[config.mk]
export PLATFORM = ihp-sg13g2
export DESIGN_NAME = raymarch_frame_writer
export DESIGN_NICKNAME = d
export VERILOG_FILES = /design/src/rtl/raymarch_pkg.sv /design/src/rtl/rm_pixel_fifo.sv /design/src/rtl/raymarch_frame_writer.sv
export SDC_FILE = /design/constraint.sdc
export NUM_CORES = 2
export LEC_CHECK = 0
export ABC_CLOCK_PERIOD_IN_PS = 4190
export BUFFER_PORTS_ARGS = -buffer_cell sg13g2_buf_4
export CAP_MARGIN = 10
export CELL_PAD_IN_SITES_DETAIL_PLACEMENT = 0
export CELL_PAD_IN_SITES_GLOBAL_PLACEMENT = 1
export CORE_ASPECT_RATIO = 1.4
export CORE_MARGIN = 24
export CORE_UTILIZATION = 53
export CTS_CLUSTER_DIAMETER = 50
export DETAILED_ROUTE_END_ITERATION = 7
export MAX_ROUTING_LAYER = Metal4
export PLACE_DENSITY_LB_ADDON = 0.1
export SLEW_MARGIN = 5
export SYNTH_ARGS = -nofsm -noshare
export SYNTH_HDL_FRONTEND = slang
export SYNTH_SLANG_ARGS = --single-unit
[constraint.sdc]
create_clock -name clk -period 4.19 [get_ports clk]
set_input_delay 0.838 -clock clk [delete_from_list [all_inputs] [get_ports clk]]
set_output_delay 0.838 -clock clk [all_outputs]
set_load 0.05 [all_outputs]
[src/rtl/raymarch_pkg.sv]
// Shared types and helpers for the raymarch frame writer.
// RM_FRAME_WRITER_RGB332_EN selects the 8-bit RGB332 pixel word instead of 24-bit RGB888.
package raymarch_pkg;

    localparam int CORDW     = 10;
    localparam int H_RES_DEF = 640;
    localparam int V_RES_DEF = 480;

`ifdef RM_FRAME_WRITER_RGB332_EN
    localparam int PIX_W = 8;
`else
    localparam int PIX_W = 24;
`endif

    typedef logic [PIX_W-1:0] pixel_word_t;

    typedef enum logic [1:0] {
        ST_IDLE  = 2'd0,
        ST_SCAN  = 2'd1,
        ST_DRAIN = 2'd2
    } fw_state_t;

    function automatic pixel_word_t pack_rgb(input logic [7:0] r,
                                             input logic [7:0] g,
                                             input logic [7:0] b);
`ifdef RM_FRAME_WRITER_RGB332_EN
        return {r[7:5], g[7:5], b[7:6]};
`else
        return {r, g, b};
`endif
    endfunction

endpackage

[src/rtl/rm_pixel_fifo.sv]
// Single-clock FIFO with a registered show-ahead read port: dout_o holds the head
// entry whenever empty_o is low. A push into a full FIFO is accepted when a pop is in the same cycle.
module rm_pixel_fifo #(
    parameter int WIDTH = 8,
    parameter int DEPTH = 64
) (
    input  logic                     clk,
    input  logic                     rst_n,
    input  logic                     push_i,
    input  logic [WIDTH-1:0]         din_i,
    input  logic                     pop_i,
    output logic [WIDTH-1:0]         dout_o,
    output logic [$clog2(DEPTH):0]   count_o,
    output logic                     full_o,
    output logic                     empty_o
);

    localparam int AW = $clog2(DEPTH);

    logic [WIDTH-1:0] mem_q [DEPTH];
    logic [AW-1:0]    wr_ptr_q, rd_ptr_q, rd_next;
    logic [AW:0]      count_q, count_d;
    logic [WIDTH-1:0] dout_q, dout_d;
    logic             do_push, do_pop;

    assign empty_o = (count_q == '0);
    assign full_o  = (count_q == (AW+1)'(DEPTH));
    assign do_pop  = pop_i && !empty_o;
    assign do_push = push_i && (!full_o || do_pop);
    assign rd_next = rd_ptr_q + AW'(1);
    assign dout_o  = dout_q;
    assign count_o = count_q;

    always_comb begin
        count_d = count_q;
        if (do_push && !do_pop) begin
            count_d = count_q + (AW+1)'(1);
        end else if (do_pop && !do_push) begin
            count_d = count_q - (AW+1)'(1);
        end
        // The output register always mirrors the entry that will be at the head next cycle.
        dout_d = dout_q;
        if (do_pop && (count_q != (AW+1)'(1))) begin
            dout_d = mem_q[rd_next];
        end else if (do_push && (empty_o || do_pop)) begin
            dout_d = din_i;
        end
    end

    always_ff @(posedge clk) begin
        if (!rst_n) begin
            wr_ptr_q <= '0;
            rd_ptr_q <= '0;
            count_q  <= '0;
            dout_q   <= '0;
        end else begin
            if (do_push) wr_ptr_q <= wr_ptr_q + AW'(1);
            if (do_pop)  rd_ptr_q <= rd_next;
            count_q <= count_d;
            dout_q  <= dout_d;
        end
    end

    always_ff @(posedge clk) begin
        if (do_push) mem_q[wr_ptr_q] <= din_i;
    end

endmodule

[src/rtl/raymarch_frame_writer.sv]
// Scans a frame of coordinates into the raymarcher, tags returning colours with their
// address through a latency-matched delay line and streams them to the framebuffer.
// Define RM_FRAME_WRITER_RGB332_EN for 8-bit RGB332 pixel words (24-bit RGB888 otherwise).
module raymarch_frame_writer
    import raymarch_pkg::*;
#(
    parameter int H_RES        = H_RES_DEF,
    parameter int V_RES        = V_RES_DEF,
    parameter int PIPE_LATENCY = 32,
    parameter int FIFO_DEPTH   = 64,
    parameter int ADDR_W       = 19
) (
    input  logic              clk,
    input  logic              rst_n,
    input  logic              start,
    output logic              busy,
    output logic              frame_done,
    output logic [CORDW-1:0]  pixel_x,
    output logic [CORDW-1:0]  pixel_y,
    input  logic [7:0]        red,
    input  logic [7:0]        green,
    input  logic [7:0]        blue,
    output logic              mem_wr_valid,
    input  logic              mem_wr_ready,
    output logic [ADDR_W-1:0] mem_addr,
    output pixel_word_t       mem_data
);

    localparam int FAW = $clog2(FIFO_DEPTH);
    localparam int CW  = FAW + 2;
    localparam int FW  = ADDR_W + PIX_W;
    localparam logic [CORDW-1:0] X_LAST = CORDW'(H_RES - 1);
    localparam logic [CORDW-1:0] Y_LAST = CORDW'(V_RES - 1);

    fw_state_t         state_q, state_d;
    logic [CORDW-1:0]  nx_q, nx_d, ny_q, ny_d;
    logic [CORDW-1:0]  px_q, px_d, py_q, py_d;
    logic [ADDR_W-1:0] naddr_q, naddr_d;
    logic              issue;
    logic              drained;

    logic [PIPE_LATENCY:0] dl_vld_q;
    logic [ADDR_W-1:0]     dl_addr_q [PIPE_LATENCY+1];
    logic [CW-1:0]         inflight, credit_sum;

    logic [FAW:0]    fifo_count;
    logic            fifo_full, fifo_empty;
    logic [FW-1:0]   fifo_dout;

    always_comb begin
        inflight = '0;
        for (int i = 0; i <= PIPE_LATENCY; i++) begin
            inflight = inflight + CW'(dl_vld_q[i]);
        end
    end

    // Every coordinate in flight already owns a FIFO slot, so the FIFO can never overflow.
    assign credit_sum = CW'(fifo_count) + inflight;
    assign drained    = (dl_vld_q == '0) && fifo_empty;

    always_comb begin
        state_d    = state_q;
        nx_d       = nx_q;
        ny_d       = ny_q;
        px_d       = px_q;
        py_d       = py_q;
        naddr_d    = naddr_q;
        issue      = 1'b0;
        frame_done = 1'b0;
        unique case (state_q)
            ST_IDLE: begin
                if (start) begin
                    state_d = ST_SCAN;
                    nx_d    = '0;
                    ny_d    = '0;
                    naddr_d = '0;
                end
            end
            ST_SCAN: begin
                if (!fifo_full && (credit_sum < CW'(FIFO_DEPTH))) begin
                    issue   = 1'b1;
                    px_d    = nx_q;
                    py_d    = ny_q;
                    naddr_d = naddr_q + ADDR_W'(1);
                    if (nx_q == X_LAST) begin
                        nx_d = '0;
                        ny_d = ny_q + CORDW'(1);
                        if (ny_q == Y_LAST) state_d = ST_DRAIN;
                    end else begin
                        nx_d = nx_q + CORDW'(1);
                    end
                end
            end
            ST_DRAIN: begin
                if (drained) begin
                    frame_done = 1'b1;
                    state_d    = ST_IDLE;
                end
            end
            default: state_d = ST_IDLE;
        endcase
    end

    always_ff @(posedge clk) begin
        if (!rst_n) begin
            state_q  <= ST_IDLE;
            nx_q     <= '0;
            ny_q     <= '0;
            px_q     <= '0;
            py_q     <= '0;
            naddr_q  <= '0;
            dl_vld_q <= '0;
        end else begin
            state_q  <= state_d;
            nx_q     <= nx_d;
            ny_q     <= ny_d;
            px_q     <= px_d;
            py_q     <= py_d;
            naddr_q  <= naddr_d;
            dl_vld_q <= {dl_vld_q[PIPE_LATENCY-1:0], issue};
        end
    end

    // Address rides alongside the valid bit; bubbles carry don't-care addresses.
    always_ff @(posedge clk) begin
        dl_addr_q[0] <= naddr_q;
        for (int i = 1; i <= PIPE_LATENCY; i++) begin
            dl_addr_q[i] <= dl_addr_q[i-1];
        end
    end

    rm_pixel_fifo #(
        .WIDTH (FW),
        .DEPTH (FIFO_DEPTH)
    ) u_fifo (
        .clk     (clk),
        .rst_n   (rst_n),
        .push_i  (dl_vld_q[PIPE_LATENCY]),
        .din_i   ({dl_addr_q[PIPE_LATENCY], pack_rgb(red, green, blue)}),
        .pop_i   (mem_wr_ready),
        .dout_o  (fifo_dout),
        .count_o (fifo_count),
        .full_o  (fifo_full),
        .empty_o (fifo_empty)
    );

    assign busy         = (state_q != ST_IDLE);
    assign pixel_x      = px_q;
    assign pixel_y      = py_q;
    assign mem_wr_valid = !fifo_empty;
    assign mem_addr     = fifo_dout[FW-1:PIX_W];
    assign mem_data     = fifo_dout[PIX_W-1:0];

endmodule

; ---- Word-level counts from Yosys, hierarchy flattened
; Memory sizes are Yosys's and may differ from the RTL's.
; Index checks and enable logic that the tools add are counted.
[totals]
ff_bits = 156
mem_bits_rw = 3379
inputBits = 28
out_inout_bits = 66
elab_cells = 117
mem_count = 2
[memory_table]
columns = name, depth, word_bits, read_ports, rd_clocked_by_memory_dff, write_ports, line
row1 = u_fifo.mem_q, 64, 43, 1, 0, 1, rm_pixel_fifo.sv:20  ; logic [WIDTH-1:0] mem_q [DEPTH];
row2 = dl_addr_q, 33, 19, 33, 0, 33, raymarch_frame_writer.sv:43  ; logic [ADDR_W-1:0] dl_addr_q [PIPE_LATENCY+1];
[op_classes]
addsub = 40
order_cmp = 1
n_eq_ne = 11
n_mux = 25
n_reduce_logical = 26
[ops]
columns = op, n
row1 = 8-bit by 1-bit adder with 8-bit output, 25
row2 = 43-bit two-way mux, 2
row3 = 10-bit two-way mux, 5
row4 = 10-bit case mux with 2 select lines, 2
row5 = 19-bit two-way mux, 2
row6 = 19-bit case mux with 2 select lines, 1
row7 = 33-bit zero test, 1
row8 = "10-bit by 1-bit adder with 10-bit output, second input constant", 2
row9 = "19-bit by 1-bit adder with 19-bit output, second input constant", 1
row10 = 7-bit two-way mux, 2
row11 = "6-bit by 1-bit adder with 6-bit output, second input constant", 2
row12 = "10-bit == test, second input constant", 1
row13 = "10-bit by 9-bit == test with 1-bit output, second input constant", 1
row14 = 2-bit two-way mux, 5
row15 = "2-bit != test, second input constant", 5
row16 = 7-bit by 1-bit adder with 8-bit output, 1
row17 = 7-bit by 8-bit adder with 8-bit output, 1
row18 = 1-bit logical AND, 8
row19 = "8-bit by 7-bit less-than comparator with 1-bit output, second input constant", 1
row20 = 2-bit nonzero test, 4
row21 = 6-bit by 1-bit adder with 7-bit output, 1
row22 = "7-bit by 1-bit adder with 7-bit output, second input constant", 1
row23 = "7-bit == test, second input constant", 1
row24 = 7-bit zero test, 1
row25 = 18 further kinds, 27

; ---- Longest topological paths before layout
[logic_depth]
depth_word = 37
ltp_mapped = 28
depth_no_buf = 16

; ---- Modules after synthesis
; From an unflattened synthesis, not the netlist that was laid out.
[hier_totals]
hier_cells = 11012
area_unflattened_um2 = 292265.6
[by_module_without_submodules]
columns = module, n_inst, cells_per_inst, area_each_um2, seq_area_each_um2
row1 = rm_pixel_fifo, 1, 9535, 249239.4, 137854.5
row2 = raymarch_frame_writer, 1, 1477, 43026.3, 35320.9

; ---- Worst setup path after synthesis
; No wires, ideal clock.
[synth_timing]
path_type = register to register
startpoint = reg dl_vld_q[25]
endpoint = reg px_q[0], in the netlist pixel_x[0]
setup_ps = 117
arrival_time_ps = 2578
t_required_ps = 4073
path_slack_ps = 1495
stages_incl_launch_ff = 23
n_path_buf = 7
synth_period_minus_slack_ps = 2695
path_cell_list = dfrbpq_1 > buf_8 > xnor2_1 > xnor2_1 > xnor2_1 > buf_4 > xnor2_1 > buf_8 > xor2_1 > xnor2_1 > buf_8 > nor4_1 > or4_1 > nor4_2 > a21oi_1 > nor3_2 > o21ai_1 > buf_8 > nand3_1 > buf_8 > buf_16 > mux2_1 > and2_1
[synth_via]
elab_chain_cells = 12
[synth_rtl]
columns = item, line
row1 = from (decl), raymarch_frame_writer.sv:42  ; logic [PIPE_LATENCY:0] dl_vld_q;
row2 = from (signal assigned), raymarch_frame_writer.sv:120  ; dl_vld_q <= {dl_vld_q[PIPE_LATENCY-1:0], issue};
row3 = 8-bit by 1-bit adder with 8-bit output (8 in a row), raymarch_frame_writer.sv:53  ; inflight = inflight + CW'(dl_vld_q[i]);
row4 = 7-bit by 8-bit adder with 8-bit output, raymarch_frame_writer.sv:58  ; assign credit_sum = CW'(fifo_count) + inflight;
row5 = 8-bit by 7-bit less-than comparator with 1-bit output, raymarch_frame_writer.sv:80  ; if (!fifo_full && (credit_sum < CW'(FIFO_DEPTH))) begin
row6 = 1-bit logical AND, raymarch_frame_writer.sv:80
row7 = 2-bit AND reduction (no line), n/a
row8 = to (signal assigned), raymarch_frame_writer.sv:117  ; px_q <= px_d;
row9 = to (decl), raymarch_frame_writer.sv:37  ; logic [CORDW-1:0] px_q, px_d, py_q, py_d;
; No other way between the ends.
; A chain may end at the register's enable or synchronous reset.

; ---- Worst setup path after layout
[layout_timing]
startpoint = reg dl_vld_q[25]
endpoint = reg naddr_q[10]
[layout_via]
elab_chain_cells = 13
[layout_rtl]
columns = item, line
row1 = 8-bit by 1-bit adder with 8-bit output (8 in a row), raymarch_frame_writer.sv:53
row2 = 7-bit by 8-bit adder with 8-bit output, raymarch_frame_writer.sv:58
row3 = 8-bit by 7-bit less-than comparator with 1-bit output, raymarch_frame_writer.sv:80
row4 = 1-bit logical AND, raymarch_frame_writer.sv:80
row5 = 2-bit != test (no line), n/a
row6 = 3-bit AND reduction (no line), n/a
row7 = to (signal assigned), raymarch_frame_writer.sv:119  ; naddr_q <= naddr_d;
row8 = to (decl), raymarch_frame_writer.sv:38  ; logic [ADDR_W-1:0] naddr_q, naddr_d;
; No other way between the ends.

==> impl_metrics.env <==
export IMPL_required_ps=4570
export IMPL_yosys_top_cells_area="dfrbpq_1, mux2_1, mux4_1"
export IMPL_syn_area_per_cell_sq_um=29.5
export IMPL_drtAntennaViolNets=0
export IMPL_wl_um=575000
export IMPL_start_kind="register"
export IMPL_die_area_sq_um=592000
export IMPL_max_freq_ghz=0.265
export IMPL_startpoint="dl_vld_q[25]"
export IMPL_io_pins=94
export IMPL_fin_crit_sh=0.899
export IMPL_route_detailed_drc=0
export IMPL_n_tap_cell=0
export IMPL_yosysTopAreaCellShare=0.629
export IMPL_tightest_slew_ps=1160
export IMPL_final_setup_skew_ps=20.0
export IMPL_start_util=0.534
export IMPL_dr_pass1_iters=5
export IMPL_critPathMostFrequentCell="xnor2_1"
export IMPL_viasPerCell=6.12
export IMPL_hold_class="register to register"
export IMPL_numCtsBuffers=626
export IMPL_place_worst_setup_slack_ps=452
export IMPL_synth_cell_types=40
export IMPL_slowest_delay_ps=310
export IMPL_wl_per_cell_um=41.0
export IMPL_synthCells=9313
export IMPL_path_class="register to register"
export IMPL_cts_root_buffer_cell="buf_16"
export IMPL_min_period_ps=3770
export IMPL_first_global_vias=92227
export IMPL_ctsResizeCount=0
export IMPL_yosysWarningCount=2
export IMPL_hold_viol_final=0
export IMPL_synth_seq_cells=3535
export IMPL_place_hpwl_um=430000
export IMPL_regToRegSetupSlack_ps=420
export IMPL_cap_viol_max_count=0
export IMPL_fin_setup_tns_ps=0
export IMPL_crit_path_end="naddr_q[10]"
export IMPL_rsz0062_at_grt="false"
export IMPL_end_kind="register"
export IMPL_max_vdd_ir_drop_mv=6.62
export IMPL_nets=13847
export IMPL_crit_cells=20
export IMPL_crit_reg2reg_launch="dl_vld_q[25]"
export IMPL_core_area_sq_um=515000
export IMPL_fin_ws_ps=422
export IMPL_dr_total_vias=85795
export IMPL_outcome="finished, violations left"
export IMPL_clock_latency_ps=510
export IMPL_drive_gt1_frac=0.0784
export IMPL_die_h_um=901
export IMPL_p_leak_nw=13700
export IMPL_grt_ovfl_total=0
export IMPL_drv_fanout=9
export IMPL_cp_cell_sequence="xnor2_1 > xnor2_1 > xnor2_1 > xnor2_1 > xor2_1 > xnor2_1 > buf_2 > a21oi_1 > nor4_2 > nand2_2 > nand4_1 > nand3_1 > o21ai_1 > buf_1 > buf_1 > buf_2 > buf_1 > a21oi_1 > o21ai_1 > o21ai_1"
export IMPL_finalMaxSlewViolations=0
export IMPL_drtIter0Drc=4457
export IMPL_cts_setup_buffers=0
export IMPL_power_density_nw_per_um2=266
export IMPL_r2r_cells=20
export IMPL_h_tree_depth=7
export IMPL_io_buffers=93
export IMPL_cts_sinks=3535
export IMPL_failed_checks="max-fanout violations"
export IMPL_yosysTopAreaCell="dfrbpq_1"
export IMPL_crit_buf_inv=5
export IMPL_final_util=0.652
export IMPL_grt_max_degree=17
export IMPL_antenna_found_initial=11
export IMPL_synth_seq_area_share=0.629
export IMPL_grt_pass1_wl_um=819000
export IMPL_grt_usage=0.166
export IMPL_slew_headroom=0.537
export IMPL_ctsHoldBuffers=0
export IMPL_fp_dieW_um=657
export IMPL_syn2layout_area_growth_pct=22.1
export IMPL_rr_endpoint="naddr_q[10]"
export IMPL_clkTransAtPathRegs_ps=20
export IMPL_tritoncts="done"
export IMPL_synth_ff_type="dfrbpq_1"
export IMPL_slowest_stage="xnor2_1"
export IMPL_clock_path_buffers=4
export IMPL_final_cell_mix="dfrbpq_1, tiehi, mux2_1, buf_1, mux4_1"
export IMPL_synth_cell_area_sq_um=275000
export IMPL_gp_congestion=0.614
export IMPL_cp_arrival_ps=4140
export IMPL_path_delay_family="XOR/XNOR gates"
export IMPL_setup_viol=0
export IMPL_placementRows=224
export IMPL_crit_fanout=8
[power by group]
part	total (W)	internal (W)	switching, W
Clock	0.0346	0.0235	0.0110
Combinational	0.00860	0.00522	0.00338
Sequential	0.0462	0.0460	0.000135
Total	0.0893	0.0748	0.0145
[cells by family after synthesis]
kind of cell / count (synthesis) / share of synthesized area
buffers and inverters: 1114 / 0.0309
AOI/OAI and AO/OA: 246 / 0.00856
muxes: 3675 / 0.307
xor gates and xnor gates: 71 / 0.00375
and+or+nand+nor: 671 / 0.0207
DFF: 3535 / 0.629
other: 1 / 0.0000264
[final cells by class]
cell class / instances / area (sq um)
Timing Repair Buffer: 1430 / 12000
Antenna cell: 8 / 43.5
Fill cell: 22011 / 179000
Clock inverter: 118 / 787
Multi-Input combinational cell: 4663 / 93500
Inverter: 28 / 167
Tie cell: 3535 / 25700
Sequential cell: 3535 / 173000
Clock buffer: 697 / 30700
[cell usage after synthesis, types with 14 or more instances]
cell and n:
buf_2 30, buf_1 1031, nor4_1 15, nor3_1 23
a22oi_1 16, inv_1 26, xnor2_1 53, nand2_1 169
nor2_1 179, a21oi_1 78, nand3_1 95, o21ai_1 130
nand2b_1 23, mux4_1 888, xor2_1 18, nand4_1 14
dfrbpq_1 3535, or2_1 16, and2_1 88, mux2_1 2787
[worst min path at each step]
stage / start / to / slack [ps] / depth (start not counted)
2_1_floorplan: dl_addr_q[0][81] / dl_addr_q[0][100] / 180 / 0
3_3_place_gp: dl_addr_q[0][128] / dl_addr_q[0][147] / 180 / 0
3_5_place_dp: dl_addr_q[0][126] / dl_addr_q[0][145] / 180 / 0
4_1_cts: dl_addr_q[0][292] / dl_addr_q[0][311] / 170 / 0
5_1_grt: dl_addr_q[0][468] / dl_addr_q[0][487] / 170 / 0
6_report: dl_addr_q[0][193] / dl_addr_q[0][212] / 180 / 0
[worst reg2reg max path, stage delays in order (launching register included)]
cell and delay [ps]:
dfrbpq_1 210, xnor2_1 200, xnor2_1 210, xnor2_1 250, xnor2_1 280, xor2_1 240
xnor2_1 310, buf_2 200, a21oi_1 90, nor4_2 180, nand2_2 80, nand4_1 60
nand3_1 90, o21ai_1 220, buf_1 240, buf_1 210, buf_2 160, buf_1 160
a21oi_1 90, o21ai_1 100, o21ai_1 60
[flip-flops by register name, indices dropped and copies added (netlist names)]
signal and flops:
naddr_q 19, state_q 2, u_fifo.dout_o 43, nx_q 10, pixel_x 10, u_fifo.mem_q 2752, pixel_y 10, dl_addr_q 627
u_fifo.wr_ptr_q 6, u_fifo.count_o 7, ny_q 10, dl_vld_q 33, u_fifo.rd_ptr_q 6
[routing by layer]
| layer | up-vias | wire length, um | part of all wire | GRT usage |
|---|---|---|---|---|
| Metal1 | 43402 | - | - | - |
| Metal2 | 40976 | 325000 | 0.57 | 0.310 |
| Metal3 | 1417 | 234000 | 0.41 | 0.180 |
| Metal4 | 0 | 15200 | 0.026 | 0.00510 |
| Metal5 | - | 0 | 0 | - |
[through the flow]
stage                     std cells  total power [W]  hold slack, ps  cell area, sq um
final                         14014           0.0893             185            336000
after global routing          14006           0.0911             170            336000
after CTS                     14006           0.0894             169            336000
after detailed placement      13191           0.0551             184            305000
after global placement        13191           0.0550             184            305000
after floorplan               12847           0.0536             184            301000
Note: power is estimated with default switching activity, not from simulation.
